[src/rtl/ch0re_mem_arbiter.sv]
// Shares one synchronous single-port memory between the IF and DM ports of ch0re.
// DM wins contention by default; IF is promoted after IF_MAX_WAIT consecutive denials.
module ch0re_mem_arbiter #(
    parameter int ADDR_WIDTH  = 12,
    parameter int DATA_WIDTH  = 64,
    parameter int IF_MAX_WAIT = 4
) (
    input  logic                    clk,
    input  logic                    rst_n,
    input  logic                    i_if_req,
    input  logic [ADDR_WIDTH-1:0]   i_if_addr,
    output logic                    o_if_gnt,
    output logic                    o_if_rvalid,
    output logic [DATA_WIDTH-1:0]   o_if_rdata,
    input  logic                    i_dm_req,
    input  logic [DATA_WIDTH/8-1:0] i_dm_wen,
    input  logic [ADDR_WIDTH-1:0]   i_dm_addr,
    input  logic [DATA_WIDTH-1:0]   i_dm_wdata,
    output logic                    o_dm_gnt,
    output logic                    o_dm_rvalid,
    output logic [DATA_WIDTH-1:0]   o_dm_rdata,
    output logic                    o_mem_en,
    output logic [DATA_WIDTH/8-1:0] o_mem_wen,
    output logic [ADDR_WIDTH-1:0]   o_mem_addr,
    output logic [DATA_WIDTH-1:0]   o_mem_wdata,
    input  logic [DATA_WIDTH-1:0]   i_mem_rdata
);

    localparam int CNT_W = (IF_MAX_WAIT > 0) ? $clog2(IF_MAX_WAIT + 1) : 1;
    localparam logic [CNT_W-1:0] CNT_MAX = CNT_W'(IF_MAX_WAIT);

    // state    | meaning
    // OWN_NONE | nothing returns on i_mem_rdata next cycle
    // OWN_IF   | next-cycle i_mem_rdata belongs to IF
    // OWN_DM   | next-cycle i_mem_rdata belongs to DM (reads only)
    typedef enum logic [1:0] {
        OWN_NONE = 2'd0,
        OWN_IF   = 2'd1,
        OWN_DM   = 2'd2
    } owner_t;

    owner_t                owner;
    logic [CNT_W-1:0]      wait_cnt;
    logic                  if_prio;
    logic [DATA_WIDTH-1:0] if_hold;
    logic [DATA_WIDTH-1:0] dm_hold;

    always_comb begin
        if_prio     = (IF_MAX_WAIT > 0) && (wait_cnt == CNT_MAX);
        o_if_gnt    = i_if_req & (~i_dm_req | if_prio);
        o_dm_gnt    = i_dm_req & ~o_if_gnt;
        o_mem_en    = o_if_gnt | o_dm_gnt;
        o_mem_wen   = '0;
        o_mem_addr  = '0;
        o_mem_wdata = '0;
        if (o_if_gnt) begin
            o_mem_addr = i_if_addr;
        end else if (o_dm_gnt) begin
            o_mem_wen   = i_dm_wen;
            o_mem_addr  = i_dm_addr;
            o_mem_wdata = i_dm_wdata;
        end
    end

    always_ff @(posedge clk or negedge rst_n) begin
        if (!rst_n) begin
            wait_cnt <= '0;
            owner    <= OWN_NONE;
            if_hold  <= '0;
            dm_hold  <= '0;
        end else begin
            if (i_if_req && !o_if_gnt) begin
                if (wait_cnt != CNT_MAX)
                    wait_cnt <= wait_cnt + CNT_W'(1);
            end else begin
                wait_cnt <= '0;
            end

            if (o_if_gnt)
                owner <= OWN_IF;
            else if (o_dm_gnt && (i_dm_wen == '0))
                owner <= OWN_DM;
            else
                owner <= OWN_NONE;

            if (owner == OWN_IF)
                if_hold <= i_mem_rdata;
            if (owner == OWN_DM)
                dm_hold <= i_mem_rdata;
        end
    end

    // Read data is steered straight from the memory while valid, otherwise held.
    assign o_if_rvalid = (owner == OWN_IF);
    assign o_dm_rvalid = (owner == OWN_DM);
    assign o_if_rdata  = o_if_rvalid ? i_mem_rdata : if_hold;
    assign o_dm_rdata  = o_dm_rvalid ? i_mem_rdata : dm_hold;

endmodule

[config.mk]
export PLATFORM = ihp-sg13g2
export DESIGN_NAME = ch0re_mem_arbiter
export DESIGN_NICKNAME = d
export VERILOG_FILES = /design/src/rtl/ch0re_mem_arbiter.sv
export SDC_FILE = /design/constraint.sdc
export NUM_CORES = 1
export LEC_CHECK = 0
export ABC_AREA = 1
export BUFFER_PORTS_ARGS = -buffer_cell sg13g2_buf_2
export CAP_MARGIN = 20
export CORE_UTILIZATION = 49
export DETAILED_ROUTE_END_ITERATION = 6
export PLACE_DENSITY = 0.86
export SYNTH_ARGS = -nofsm -noshare
export SYNTH_HDL_FRONTEND = slang
export SYNTH_SLANG_ARGS = --single-unit
[constraint.sdc]
create_clock -name clk -period 1.8 [get_ports clk]
set_input_delay 0.09 -clock clk [delete_from_list [all_inputs] [get_ports clk]]
set_output_delay 0.09 -clock clk [all_outputs]
set_load 0.1 [all_outputs]
[ihp-sg13g2_excerpts/config.mk]
# Some lines of ihp-sg13g2/config.mk
# The design's config.mk overrides what is set with ?=.
export DONT_USE_CELLS += \
sg13g2_lgcp_1 \
sg13g2_sighold \
sg13g2_slgcp_1 \
sg13g2_dfrbp_2
export IO_PLACER_V ?= Metal2
export IO_PLACER_H ?= Metal3
export CORE_MARGIN ?= 17.5
export PLACE_DENSITY ?= 0.65
export MIN_ROUTING_LAYER    ?= Metal2
export MAX_ROUTING_LAYER    ?= Metal5
[ihp-sg13g2_excerpts/tech.lef]
# Some lines of ihp-sg13g2/lef/sg13g2_tech.lef
LAYER Metal2
  TYPE ROUTING ;
  DIRECTION VERTICAL ;
  PITCH 0.48 ;
  WIDTH 0.20 ;
END Metal2
LAYER Metal3
  TYPE ROUTING ;
  DIRECTION HORIZONTAL ;
  PITCH 0.42 ;
  WIDTH 0.20 ;
END Metal3
LAYER Metal4
  TYPE ROUTING ;
  DIRECTION VERTICAL ;
  PITCH 0.48 ;
  WIDTH 0.20 ;
END Metal4
LAYER Metal5
  TYPE ROUTING ;
  DIRECTION HORIZONTAL ;
  PITCH 0.42 ;
  WIDTH 0.20 ;
END Metal5
# Some lines of ihp-sg13g2/lef/sg13g2_stdcell.lef
SITE CoreSite
  CLASS CORE ;
  SIZE 0.48 BY 3.78 ;
END CoreSite
[ihp-sg13g2_excerpts/setRC.tcl]
# Some lines of ihp-sg13g2/setRC.tcl
# kohm/um and pF/um, for estimates until the routed wires are extracted.
set_layer_rc -layer Metal2 -resistance 2.53519E-03 -capacitance 1.69121E-04
set_layer_rc -layer Metal3 -resistance 1.54329E-03 -capacitance 1.82832E-04
set_layer_rc -layer Metal4 -resistance 6.31424E-04 -capacitance 1.66454E-04
set_layer_rc -layer Metal5 -resistance 6.84051E-04 -capacitance 8.57431E-05
set_wire_rc -signal -resistance 2.07259E-03 -capacitance 1.73072E-04
set_wire_rc -clock -resistance 2.48603E-03 -capacitance 1.44812E-04
[ihp-sg13g2_excerpts/cells.lib]
/* Excerpt of the cell library that the flow read, with its values unchanged. It holds, for a
   selection of cell families, the type with the most instances after synthesis of run 1. Some cells
   of the worst setup path after layout of run 1 are included. Delay tables are given for some arcs
   of that path, cut to the rows and columns near its slews and loads. Of an arc's conditions, only
   those that set its delay on the path are kept. Other cells, attributes and tables are omitted. */
/* ihp-sg13g2/lib/sg13g2_stdcell_typ_1p20V_25C.lib */
library (sg13g2_stdcell_typ_1p20V_25C) {
  delay_model : table_lookup;
  capacitive_load_unit (1,pf);
  leakage_power_unit : "1pW";
  time_unit : "1ns";
  voltage_unit : "1V";
  input_threshold_pct_fall : 50;
  input_threshold_pct_rise : 50;
  nom_temperature : 25;
  nom_voltage : 1.2;
  output_threshold_pct_fall : 50;
  output_threshold_pct_rise : 50;
  slew_lower_threshold_pct_fall : 20;
  slew_lower_threshold_pct_rise : 20;
  slew_upper_threshold_pct_fall : 80;
  slew_upper_threshold_pct_rise : 80;
  operating_conditions (sg13g2_stdcell_typ_1p20V_25C) {
    process : 1;
    temperature : 25;
    voltage : 1.2;
  }
  lu_table_template (TIMING_DELAY_7x7ds1) {
    variable_1 : input_net_transition;
    variable_2 : total_output_net_capacitance;
  }
  cell (sg13g2_a21oi_1) {
    area : 9.072;
    pin (Y) {
      direction : "output";
      function : "!((A1*A2)+B1)";
      max_capacitance : 0.3;
      timing () {
        related_pin : "B1";
        timing_sense : negative_unate;
        timing_type : combinational;
        when : "(A1 * !A2)";
        cell_rise (TIMING_DELAY_7x7ds1) {
          index_1 ("0.0186, 0.0966");
          index_2 ("0.001, 0.0234, 0.039");
          values ( \
            "0.0442518, 0.177882, 0.26846", \
            "0.0714742, 0.213119, 0.303945" \
          );
        }
      }
    }
    pin (A1) {
      direction : "input";
      capacitance : 0.00301392;
    }
    pin (A2) {
      direction : "input";
      capacitance : 0.00304949;
    }
    pin (B1) {
      direction : "input";
      capacitance : 0.00287829;
    }
  }
  cell (sg13g2_buf_1) {
    area : 7.2576;
    pin (X) {
      direction : "output";
      function : "A";
      max_capacitance : 0.3;
      timing () {
        related_pin : "A";
        timing_sense : positive_unate;
        timing_type : combinational;
        cell_rise (TIMING_DELAY_7x7ds1) {
          index_1 ("0.0186, 0.0966, 0.174");
          index_2 ("0.001, 0.0234, 0.039, 0.0648");
          values ( \
            "0.0497009, 0.115315, 0.158891, 0.230819", \
            "0.0829743, 0.149228, 0.192875, 0.26469", \
            "0.103788, 0.170779, 0.214343, 0.286279" \
          );
        }
      }
    }
    pin (A) {
      direction : "input";
      capacitance : 0.00226339;
    }
  }
  cell (sg13g2_buf_2) {
    area : 9.072;
    pin (X) {
      direction : "output";
      function : "A";
      max_capacitance : 0.6;
      timing () {
        related_pin : "A";
        timing_sense : positive_unate;
        timing_type : combinational;
        cell_rise (TIMING_DELAY_7x7ds1) {
          index_1 ("0.0966, 0.174, 0.3294");
          index_2 ("0.001, 0.0468, 0.078");
          values ( \
            "0.0935084, 0.164723, 0.20844", \
            "0.117733, 0.190429, 0.234213", \
            "0.152792, 0.229717, 0.272788" \
          );
        }
      }
    }
    pin (A) {
      direction : "input";
      capacitance : 0.00261926;
    }
  }
  cell (sg13g2_buf_4) {
    area : 14.5152;
    pin (X) {
      direction : "output";
      function : "A";
      max_capacitance : 1.2;
      timing () {
        related_pin : "A";
        timing_sense : positive_unate;
        timing_type : combinational;
        cell_rise (TIMING_DELAY_7x7ds1) {
          index_1 ("0.0186, 0.0966, 0.174");
          index_2 ("0.0936, 0.156, 0.2592");
          values ( \
            "0.146472, 0.190494, 0.262318", \
            "0.189354, 0.233147, 0.305124", \
            "0.221334, 0.264958, 0.336668" \
          );
        }
      }
    }
    pin (A) {
      direction : "input";
      capacitance : 0.00370215;
    }
  }
  cell (sg13g2_dfrbpq_1) {
    area : 48.9888;
    cell_leakage_power : 510.516;
    pin (Q) {
      direction : "output";
      function : "IQ";
      max_capacitance : 0.3;
      timing () {
        related_pin : "CLK";
        timing_sense : non_unate;
        timing_type : rising_edge;
        cell_rise (TIMING_DELAY_7x7ds1) {
          index_1 ("0.0186, 0.0966");
          index_2 ("0.001, 0.0234");
          values ( \
            "0.156312, 0.221556", \
            "0.193883, 0.259702" \
          );
        }
      }
    }
    pin (CLK) {
      direction : "input";
      capacitance : 0.00276968;
    }
    pin (D) {
      direction : "input";
      capacitance : 0.00141962;
    }
    pin (RESET_B) {
      direction : "input";
      capacitance : 0.00508666;
    }
    ff (IQ,IQN) {
      clear : "RESET_B'";
      clocked_on : "CLK";
      next_state : "D";
    }
  }
  cell (sg13g2_inv_1) {
    area : 5.4432;
    pin (Y) {
      direction : "output";
      function : "!(A)";
      max_capacitance : 0.3;
      timing () {
        related_pin : "A";
        timing_sense : negative_unate;
        timing_type : combinational;
        cell_fall (TIMING_DELAY_7x7ds1) {
          index_1 ("0.0186, 0.0966, 0.174");
          index_2 ("0.001, 0.0234");
          values ( \
            "0.0198838, 0.0721482", \
            "0.0396842, 0.11785", \
            "0.0504068, 0.151895" \
          );
        }
      }
    }
    pin (A) {
      direction : "input";
      capacitance : 0.00286745;
    }
  }
  cell (sg13g2_nand2_1) {
    area : 7.2576;
    cell_leakage_power : 81.2456;
    pin (Y) {
      direction : "output";
      function : "!(A*B)";
      max_capacitance : 0.3;
    }
    pin (A) {
      direction : "input";
      capacitance : 0.00288593;
    }
    pin (B) {
      direction : "input";
      capacitance : 0.00297812;
    }
  }
  cell (sg13g2_nor2_1) {
    area : 7.2576;
    cell_leakage_power : 82.9235;
    pin (Y) {
      direction : "output";
      function : "!(A+B)";
      max_capacitance : 0.3;
    }
    pin (A) {
      direction : "input";
      capacitance : 0.00304068;
    }
    pin (B) {
      direction : "input";
      capacitance : 0.00291906;
    }
  }
  cell (sg13g2_nor2_2) {
    area : 10.8864;
    pin (Y) {
      direction : "output";
      function : "!(A+B)";
      max_capacitance : 0.3;
      timing () {
        related_pin : "B";
        timing_sense : negative_unate;
        timing_type : combinational;
        cell_rise (TIMING_DELAY_7x7ds1) {
          index_1 ("0.0186, 0.0966");
          index_2 ("0.0234, 0.039");
          values ( \
            "0.0993172, 0.144975", \
            "0.133242, 0.179925" \
          );
        }
      }
    }
    pin (A) {
      direction : "input";
      capacitance : 0.00580332;
    }
    pin (B) {
      direction : "input";
      capacitance : 0.00560432;
    }
  }
}
# After elaboration in Yosys (flattened, before gate mapping)

Index checks and enable logic that the tools add are counted.

Add/sub/neg operators: 1
Equality and inequality tests: 5
Multiplexer cells: 12
Bitwise gates (word level): 6
Reductions and logical operators: 4

Operators by type and width:

| cell                                                                    | number |
|---|---|
| 64-bit 2-to-1 mux                                                       | 4 |
| 12-bit 2-to-1 mux                                                       | 2 |
| 8-bit 2-to-1 mux                                                        | 2 |
| 8-bit zero test                                                         | 1 |
| 3-bit 2-to-1 mux                                                        | 2 |
| 2-bit 2-to-1 mux                                                        | 2 |
| 3-bit by 1-bit adder with 3-bit output, second input constant           | 1 |
| 3-bit equality test, second input constant                              | 1 |
| 3-bit inequality test, second input constant                            | 1 |
| 1-bit bitwise AND                                                       | 2 |
| 2-bit by 1-bit equality test with 1-bit output, second input constant   | 1 |
| 2-bit equality test, second input constant                              | 1 |
| 1-bit logical AND                                                       | 2 |
| 2-bit by 1-bit inequality test with 1-bit output, second input constant | 1 |
| 1-bit inverter                                                          | 2 |
| 1-bit bitwise OR                                                        | 2 |
| 1-bit zero test                                                         | 1 |

Register bits after elaboration: 133
Input port bits: 164
Word-level logic and storage cells: 32

# Logic depth before layout (Yosys ltp)

Gate-level depths: netlist of run 1.

Word-level depth: 8
Depth in mapped cells: 6

# Worst setup path before layout of run 1

OpenSTA, ideal clock, no wires.

Kind: register to register
From: reg owner[0]
To: reg dm_hold[14]
Setup time: 0.356 ns
Data arrival time: 1.233 ns
Path slack: 0.210 ns
Cell stages (with the launch flop): 6
Path buffers: 2
Cell sequence: dfrbpq_1 inv_1 nand2_2 buf_4 buf_2 o21ai_1

Longest elaborated chain between the ends: 2

Ends and longest elaborated chain:

| what                     | RTL line | RTL |
|---|---|---|
| start: declaration       | 42       | `owner_t owner;` |
| start signal: assignment | 68       | `owner <= OWN_NONE;` |
| start signal: assignment | 80       | `owner <= OWN_IF;` |
| start signal: assignment | 82       | `owner <= OWN_DM;` |
| 2-bit equality test      | -        |  |
| 64-bit 2-to-1 mux        | -        |  |
| via o_dm_rdata[14]       | 21       | `output logic [DATA_WIDTH-1:0] o_dm_rdata,` |
| end signal: assignment   | 89       | `dm_hold <= i_mem_rdata;` |
| end: declaration         | 46       | `logic [DATA_WIDTH-1:0] dm_hold;` |

The timed path passes the listed nets, and every way through them passes these cells.
A chain may end at the register's enable or synchronous reset.

# Worst setup path in the final report of run 1

From: reg owner[0]
To: out o_if_rdata[28]

Longest elaborated chain between the ends: 2

Ends and longest elaborated chain:

| what                                           | RTL line | RTL |
|---|---|---|
| 2-bit by 1-bit equality test with 1-bit output | 94       | `assign o_if_rvalid = (owner == OWN_IF);` |
| 64-bit 2-to-1 mux                              | -        |  |
| end: declaration                               | 14       | `output logic [DATA_WIDTH-1:0] o_if_rdata,` |

No other way between the ends.

# Use of the excerpt's cells after synthesis of run 1

Instances and area:

| cell type                     | number | area of all instances (um^2) |
|---|---|---|
| dfrbpq_1                      | 133    | 6515.5 |
| nand2_1                       | 91     | 660.4 |
| nor2_1                        | 73     | 529.8 |
| inv_1                         | 73     | 397.4 |
| a21oi_1                       | 65     | 589.7 |
| buf_4                         | 10     | 145.2 |
| buf_2                         | 10     | 90.7 |
| nor2_2                        | 2      | 21.8 |
| buf_1                         | 2      | 14.5 |
| types not in the excerpt (12) | 173    | 1888.8 |
| all cells                     | 632    | 10853.7 |

# Cell delays on the worst setup path of the routed design of run 1

Extracted parasitics: loads include the wires, and delays are computed at the effective capacitance, not at the whole load.

Kind: register to output
Launch clock arrival: 0.3557 ns

Arc by arc:

| cell type | pins   | edge in and out | input wire delay (ns) | slew at the input (ns) | fanout | output load (pF) | cell delay (ns) | arrival at the output (ns) |
|---|---|---|---|---|---|---|---|---|
| dfrbpq_1  | CLK->Q | rise->rise      | 0.0000                | 0.0240                 | 1      | 0.0049           | 0.1703          | 0.5260 |
| inv_1     | A->Y   | rise->fall      | 0.0000                | 0.0311                 | 2      | 0.0128           | 0.0528          | 0.5788 |
| nor2_2    | B->Y   | fall->rise      | 0.0001                | 0.0466                 | 7      | 0.0264           | 0.1202          | 0.6991 |
| buf_2     | A->X   | rise->rise      | 0.0002                | 0.1241                 | 7      | 0.0400           | 0.1622          | 0.8615 |
| buf_1     | A->X   | rise->rise      | 0.0014                | 0.0918                 | 5      | 0.0228           | 0.1450          | 1.0079 |
| buf_1     | A->X   | rise->rise      | 0.0004                | 0.0999                 | 7      | 0.0390           | 0.1935          | 1.2018 |
| nor2_1    | B->Y   | rise->fall      | 0.0007                | 0.1643                 | 1      | 0.0090           | 0.0877          | 1.2902 |
| a21oi_1   | B1->Y  | fall->rise      | 0.0001                | 0.0606                 | 2      | 0.0122           | 0.1275          | 1.4178 |
| buf_4     | A->X   | rise->rise      | 0.0002                | 0.1288                 | 1      | 0.1040           | 0.2091          | 1.6270 |

Data arrival time: 1.6284 ns
Required time: 1.7100 ns
Path slack: 0.0816 ns

==> results of run 1 <==
registers in the layout (all words and copies together), names as in the netlist:
| name | flops |
|---|---|
| if_hold | 64 |
| owner | 2 |
| wait_cnt | 3 |
| dm_hold | 64 |
worst max-delay path, delay by kind of cell (launching register included):
kind | cells | cell delay [ns]
AOI/OAI and AO/OA | 1 | 0.13
buffers and inverters | 5 | 0.76
DFF | 1 | 0.17
and+or+nand+nor | 2 | 0.21
worst max-delay path by stage:
stage | startpoint | end | slack (ns) | cells past startpoint
global placement | owner[0]$_DFF_PN0_ | o_if_rdata[43] | 0.51 | 8
floorplan | owner[0]$_DFF_PN0_ | dm_hold[14]$_DFF_PN0_ | 0.21 | 5
finish | owner[0]$_DFF_PN0_ | o_if_rdata[28] | 0.08 | 8
detailed placement | owner[0]$_DFF_PN0_ | o_if_rdata[43] | 0.42 | 8
CTS | owner[0]$_DFF_PN0_ | o_if_rdata[43] | 0.05 | 8
global route | owner[0]$_DFF_PN0_ | o_if_rdata[28] | -0.01 | 8
cells in the final DEF (no fill, tap or decap), types with 2 or more instances in the layout:
cell type	n
nand3_1	15
nor2b_2	12
o21ai_1	64
a21oi_1	65
buf_1	83
nand2_2	2
buf_8	33
nor2_1	73
buf_16	16
buf_2	382
nor2_2	2
inv_1	78
nand2_1	91
dlygate4sd3_1	67
dfrbpq_1	133
buf_4	5
nor2b_1	57
repair_timing:
item,in CTS,in global routing
hold buffers,67,0
setup endpoints to repair,0,6
resized for setup,0,6
endpoints found under the hold margin,132,0
setup buffers,0,0
cell type report:
cell class | count | area, um^2 | area share, %
Sequential cell | 133 | 6520 | 38.4
Clock buffer | 49 | 1500 | 8.86
Timing Repair Buffer | 537 | 5230 | 30.8
Clock inverter | 5 | 27.2 | 0.160
Inverter | 75 | 423 | 2.49
Multi-Input combinational cell | 385 | 3260 | 19.2
power groups by stage:
stage	sequential (W)	clock [W]	combinational, W
global placement	0.00416	0	0.00211
floorplan	0.00417	0	0.00162
detailed placement	0.00417	0	0.00213
CTS	0.00414	0.00373	0.00224
global route	0.00416	0.00393	0.00235
finish	0.00415	0.00375	0.00227
through the flow:
step	total power (W)	hold slack [ns]	TNS [ns]
floorplan	0.00579	0.187	0
global placement	0.00627	0.284	0
detailed placement	0.00630	0.290	0
CTS	0.0101	0.0000580	0
global route	0.0104	0.0249	-0.0116
finish	0.0102	0.0256	0
routing by layer:
metal	vias up	track usage (%)	part of all wire, %
Metal5	-	0	0
Metal4	0	1.56	6.7
Metal3	324	21.2	44
Metal2	3080	33.6	49
Metal1	3189	-	-
logic make-up after synthesis:
logic type             count (synthesis)  synth area share [%]
XOR/XNOR                               1                 0.134
AO/OA/AOI/OAI                        130                  10.9
flip-flops                           133                  60.0
buffers and inverters                114                  9.90
AND/OR/NAND/NOR                      254                  19.0
==> out/qor.yml, run 1 <==
run_status:
  outcome: "complete, but fails checks"
  violations: "fanout limit"
routing:
  metal4WireLength_um: 2410
  wl_per_cell_um: 30.5
  drc: 0
  firstDrtPassIters: 4
  wirelength_um: 36100
  drt_iter0_markers: 441
  wl_metal3_um: 16000
  wl_metal2_um: 17700
  viasPerCell: 5.57
  ant_nets: 0
  vias: 6593
critical_path:
  end_kind: "output port"
  timing.rr.start: "owner[0]$_DFF_PN0_"
  cp_data_arrival_time_ns: 1.63
  critical_path.cell_chain: "inv_1 > nor2_2 > buf_2 > buf_1 > buf_1 > nor2_1 > a21oi_1 > buf_4"
  cp_data_required_time_ns: 1.71
  crit_slowest_cell: "buf_4"
  cp_max_fo: 7
  start_kind: "register"
  r2r-end: "if_hold[28]$_DFF_PN0_"
  cpMostUsedCell: "buf_1"
  worst-setup-path-type: "register to output port"
  reg2regPathDepth: 7
  ff2ff_setup_slack_ns: 0.60
  cp_slowest_stage_delay_ns: 0.21
power:
  vdd_drop_max_mv: 11.9
  power.leakage_nw: 492
  p_seq_share_pct: 40.8
  p_int_w: 0.00724
  switchingPower_w: 0.00292
  p_clk_share_pct: 36.9
  comb_power_share_pct: 22.3
  powerDensity_nw_per_um2: 599
  netSwitchingFraction_pct: 28.8
job:
  drv_cap: 0
yosys:
  syn_avg_cell_area_um2: 17.2
  synth_fp_nets: 796
  synth_top_cell_by_area: "dfrbpq_1"
  yosys.cell_types.count: 21
  synth_common_cells: "dfrbpq_1, nand2_1, inv_1, nor2_1, a21oi_1"
  syn_area_um2: 10900
  yosysSeqAreaShare_pct: 60.0
  ys.flop_type: "dfrbpq_1"
  synth_top_area_share_pct: 60.0
  postSynthCellCount: 632
  synthTopCellsByArea: "dfrbpq_1, nand2_1, a21oi_1"
  synth_most_common_cell: "dfrbpq_1"
  ys_ff_latch: 133
  ys_warn_count: 1
floorplanning:
  row_count: 39
  ios: 381
  tap_cells: 0
  die_area_um2: 33800
  core-area_um2: 21900
  die_h_um: 184
  start_util_pct: 49.6
  die_x_um: 184
grt:
  grt_max_degree: 17
  antenna_found_initial: 0
  overflow: 0
  grt_pass1_vias: 6503
  grt.total_usage_pct: 13.7
  grt_pass1_wl_um: 51100
sta:
  setup_viol_count_final: 0
  drv_fanout: 1
  fin_crit_sh_pct: 95.5
  max_freq_mhz: 582
  min_period_ns: 1.72
  relSlewSlack_pct: 90.1
  worstMarginPinSlew_ns: 0.247
  finalWorstSetupSlack_ns: 0.0816
  final-hold-violation-count: 0
  finClkSkew_ns: 0.00902
  slew_viol_final: 0
placed_design:
  dpl-instance-area_um2: 14300
  dp.final_hpwl_um: 25400
  place_inst: 1063
  gp_congestion: 0.706
  portBuffers: 380
  place_ws_ns: 0.415
clock_network:
  max-clock-path-buffers: 3
  clkTransAtPathRegs_ns: 0.02
  htree_levels: 5
  cts_tree: "done"
  clock_sinks: 133
  clk_latency_ns: 0.36
  clock-root-buffer: "buf_8"
  cts_made_buffers: 49
layout:
  drive_above_1_share_pct: 38.5
  antenna_cells: 0
  fin_area_um2: 17000
  synthToLayoutAreaGrowth_pct: 56.3
  finalNonFillerCells: 1184
  fillCellCount: 812
  nets: 1345
  post-route-util_pct: 77.6
worst_hold_path:
  hold_depth: 5
  hp-class: "input pin to register"
  hold_path_end: "owner[1]$_DFF_PN0_"
  hp-start: "i_dm_wen[1]"
Power figures use the tool's default switching activity.
==> inputs of run 2 (changes only) <==
--- a/config.mk
+++ b/config.mk
@@ -8,9 +8,11 @@
 export ABC_AREA = 1
 export BUFFER_PORTS_ARGS = -buffer_cell sg13g2_buf_2
 export CAP_MARGIN = 20
+export CORE_MARGIN = 24
 export CORE_UTILIZATION = 49
 export DETAILED_ROUTE_END_ITERATION = 6
 export PLACE_DENSITY = 0.86
+export REMOVE_ABC_BUFFERS = 1
 export SYNTH_ARGS = -nofsm -noshare
 export SYNTH_HDL_FRONTEND = slang
 export SYNTH_SLANG_ARGS = --single-unit
==> run 2 against run 1 <==
Effect of this change: the run still ends with fanout limit unresolved; die area increased by 15%; global-route usage increased by 0.49 points; combinational power increased by 4%; fmax down 4.0%; setup slack lost 0.071 ns; register-to-register slack lost 0.05 ns; sequential share of layout area shrank 0.18 points; final cell count is 0.34% lower.
==> out/qor.yml, run 2 (synthesized netlist as in run 1, its figures left out) <==
clock_network:
  cts_tree: "done"
  clkTransAtPathRegs_ns: 0.03  # about the same
  clock-root-buffer: "buf_8"
  htree_levels: 5  # unchanged
  cts_made_buffers: 49  # unchanged
  max-clock-path-buffers: 3  # unchanged
  clock_sinks: 133  # unchanged
  clk_latency_ns: 0.37  # about the same
floorplanning:
  row_count: 38  # -2.6%
  start_util_pct: 50.8  # +1.1 points
  tap_cells: 0  # unchanged
  die_area_um2: 38700  # +15%
  ios: 381  # unchanged
  die_h_um: 197  # +7.1%
  core-area_um2: 21400  # -2.2%
  die_x_um: 197  # +7.1%
layout:
  top_regs: "dm_hold (64), if_hold (64), wait_cnt (3)"
  final_common_cell: "buf_2"
  final_cell_mix: "buf_2, dfrbpq_1, nand2_1"
  fillCellCount: 738  # -9.1%
  nets: 1341  # -0.30%
  multi_input_area_um2: 3260  # unchanged
  antenna_cells: 0  # unchanged
  register_area_um2: 6520  # unchanged
  fin_area_um2: 17000  # +0.47%
  synthToLayoutAreaGrowth_pct: 57.1
  finalNonFillerCells: 1180  # -0.34%
  drive_above_1_share_pct: 39.1  # +0.55 points
routing:
  metal4WireLength_um: 4090  # +70%
  viasPerCell: 6.11  # +9.6%
  wl_metal2_um: 20600  # +16%
  wirelength_um: 45300  # +26%
  wl_per_cell_um: 38.4  # +26%
  vias: 7204  # +9.3%
  drc: 0  # unchanged
  firstDrtPassIters: 5  # +1
  drt_iter0_markers: 752  # +71%
  ant_nets: 0  # unchanged
  wl_metal3_um: 20400  # +28%
power:
  powerDensity_nw_per_um2: 608  # +1.5%
  netSwitchingFraction_pct: 30.0  # +1.2 points
  p_int_w: 0.00726  # +0.22%
  p_seq_share_pct: 40.2  # -0.6 points
  comb_power_share_pct: 22.7  # +0.4 points
  power.leakage_nw: 467  # -5.0%
  p_clk_share_pct: 37.1  # +0.2 points
  switchingPower_w: 0.00310  # +6.2%
  vdd_drop_max_mv: 5.49  # -54%
sta:
  fin_crit_sh_pct: 99.4  # +4.0 points
  worstMarginPinSlew_ns: 0.283  # +0.0355 ns
  final-hold-violation-count: 0  # unchanged
  setup_viol_count_final: 0  # unchanged
  min_period_ns: 1.79  # +0.0714 ns
  whs_ns: 0.00460  # -0.0210 ns
  drv_fanout: 1  # unchanged
  finClkSkew_ns: 0.0141  # +0.00503 ns
  slew_viol_final: 0  # unchanged
  max_freq_mhz: 559  # -4.0%
  relSlewSlack_pct: 88.7  # -1.4 points
critical_path:
  r2r-end: "if_hold[0]$_DFF_PN0_"
  cp_data_required_time_ns: 1.71  # about the same
  timing.rr.start: "owner[0]$_DFF_PN0_"
  reg2regPathDepth: 7  # unchanged
  end_kind: "output port"
  cp_max_fo: 8  # +1
  ff2ff_setup_slack_ns: 0.55  # -0.05 ns
  worst-setup-path-type: "register to output port"
  start_kind: "register"
  cp_data_arrival_time_ns: 1.70  # +0.07 ns
grt:
  antenna_found_initial: 0  # unchanged
  grt.total_usage_pct: 14.2  # +0.49 points
  grt_pass1_vias: 6913  # +6.3%
  grt_max_degree: 17  # unchanged
  overflow: 0  # unchanged
  grt_pass1_wl_um: 59300  # +16%
worst_hold_path:
  hold_depth: 5  # unchanged
  hold_path_end: "owner[1]$_DFF_PN0_"
  hp-start: "i_dm_wen[6]"
  hp-class: "input pin to register"
job:
  drv_cap: 0  # unchanged
placed_design:
  portBuffers: 380  # unchanged
  gp_congestion: 0.745  # +5.5%
  dpl-instance-area_um2: 14300  # -0.19%
  place_inst: 1057  # -0.56%
  dp.final_hpwl_um: 28500  # +12%
run_status:
  violations: "fanout limit"
  outcome: "complete, but fails checks"
## run 2: changes by cell type in the layout (fill, tap and decap cells not counted)
| cell | before | now |
|---|---|---|
| buf_4 | 5 | 12 |
| dlygate4sd3_1 | 67 | 69 |
| buf_8 | 33 | 36 |
| buf_2 | 382 | 377 |
| buf_1 | 83 | 72 |
## run 2: worst max path at each step
stage,start,end,slack (ns),cells past startpoint
2_1_floorplan,owner[0]$_DFF_PN0_,if_hold[0]$_DFF_PN0_,-1.36,3
3_3_place_gp,owner[0]$_DFF_PN0_,o_if_rdata[5],0.57,7
3_5_place_dp,owner[0]$_DFF_PN0_,o_if_rdata[20],0.48,8
4_1_cts,owner[0]$_DFF_PN0_,o_dm_rdata[33],0.06,8
5_1_grt,owner[0]$_DFF_PN0_,o_if_rdata[0],-0.08,8
6_report,owner[0]$_DFF_PN0_,o_if_rdata[0],0.01,8
## run 2: layout make-up
type	count	area share, %
inverter	75	2.48
clock inverter	5	0.160
sequential	133	38.2
multi-input combinational	385	19.1
clock buffer	49	8.82
timing repair buffer	533	31.2
## run 2: power groups by stage
| stage | logic [W] | clock network (W) | registers, W |
|---|---|---|---|
| 4_1_cts | 0.00226 | 0.00373 | 0.00415 |
| 5_1_grt | 0.00243 | 0.00397 | 0.00417 |
| 6_report | 0.00236 | 0.00384 | 0.00416 |
| 3_5_place_dp | 0.00215 | 0 | 0.00417 |
| 2_1_floorplan | 0.00158 | 0 | 0.00417 |
| 3_3_place_gp | 0.00213 | 0 | 0.00416 |
## run 2: repair_timing
item | in CTS | in global routing
endpoints found under the setup margin | 0 | 22
hold buffers | 69 | 0
endpoints found under the hold margin | 134 | 0
gates resized for setup | 0 | 21
setup buffers | 0 | 0
## run 2: critical path: stages (launching register included)
cell and delay (ns):
dfrbpq_1 0.17, inv_1 0.05, nor2_2 0.13, buf_8 0.12, buf_2 0.13, buf_1 0.21
nor2_1 0.11, a21oi_1 0.18, buf_4 0.24
## run 2: routing by layer
layer   vias up  GRT usage [%]  part of all wire, %
Metal1     3179              -                    -
Metal2     3505           33.5                   45
Metal3      494           22.6                   45
Metal4       26           1.74                  9.0
Metal5        -          0.279                 0.51
## run 2: per-stage QoR
step | total power (W) | util, % | setup TNS, ns | setup WS, ns
floorplan | 0.00575 | - | -257.58 | -1.36
global placement | 0.00629 | 66.8 | 0 | 0.567
detailed placement | 0.00632 | 66.8 | 0 | 0.482
CTS | 0.0101 | 79.3 | 0 | 0.0567
global route | 0.0106 | 79.8 | -0.417 | -0.0847
finish | 0.0104 | 79.8 | 0 | 0.0102
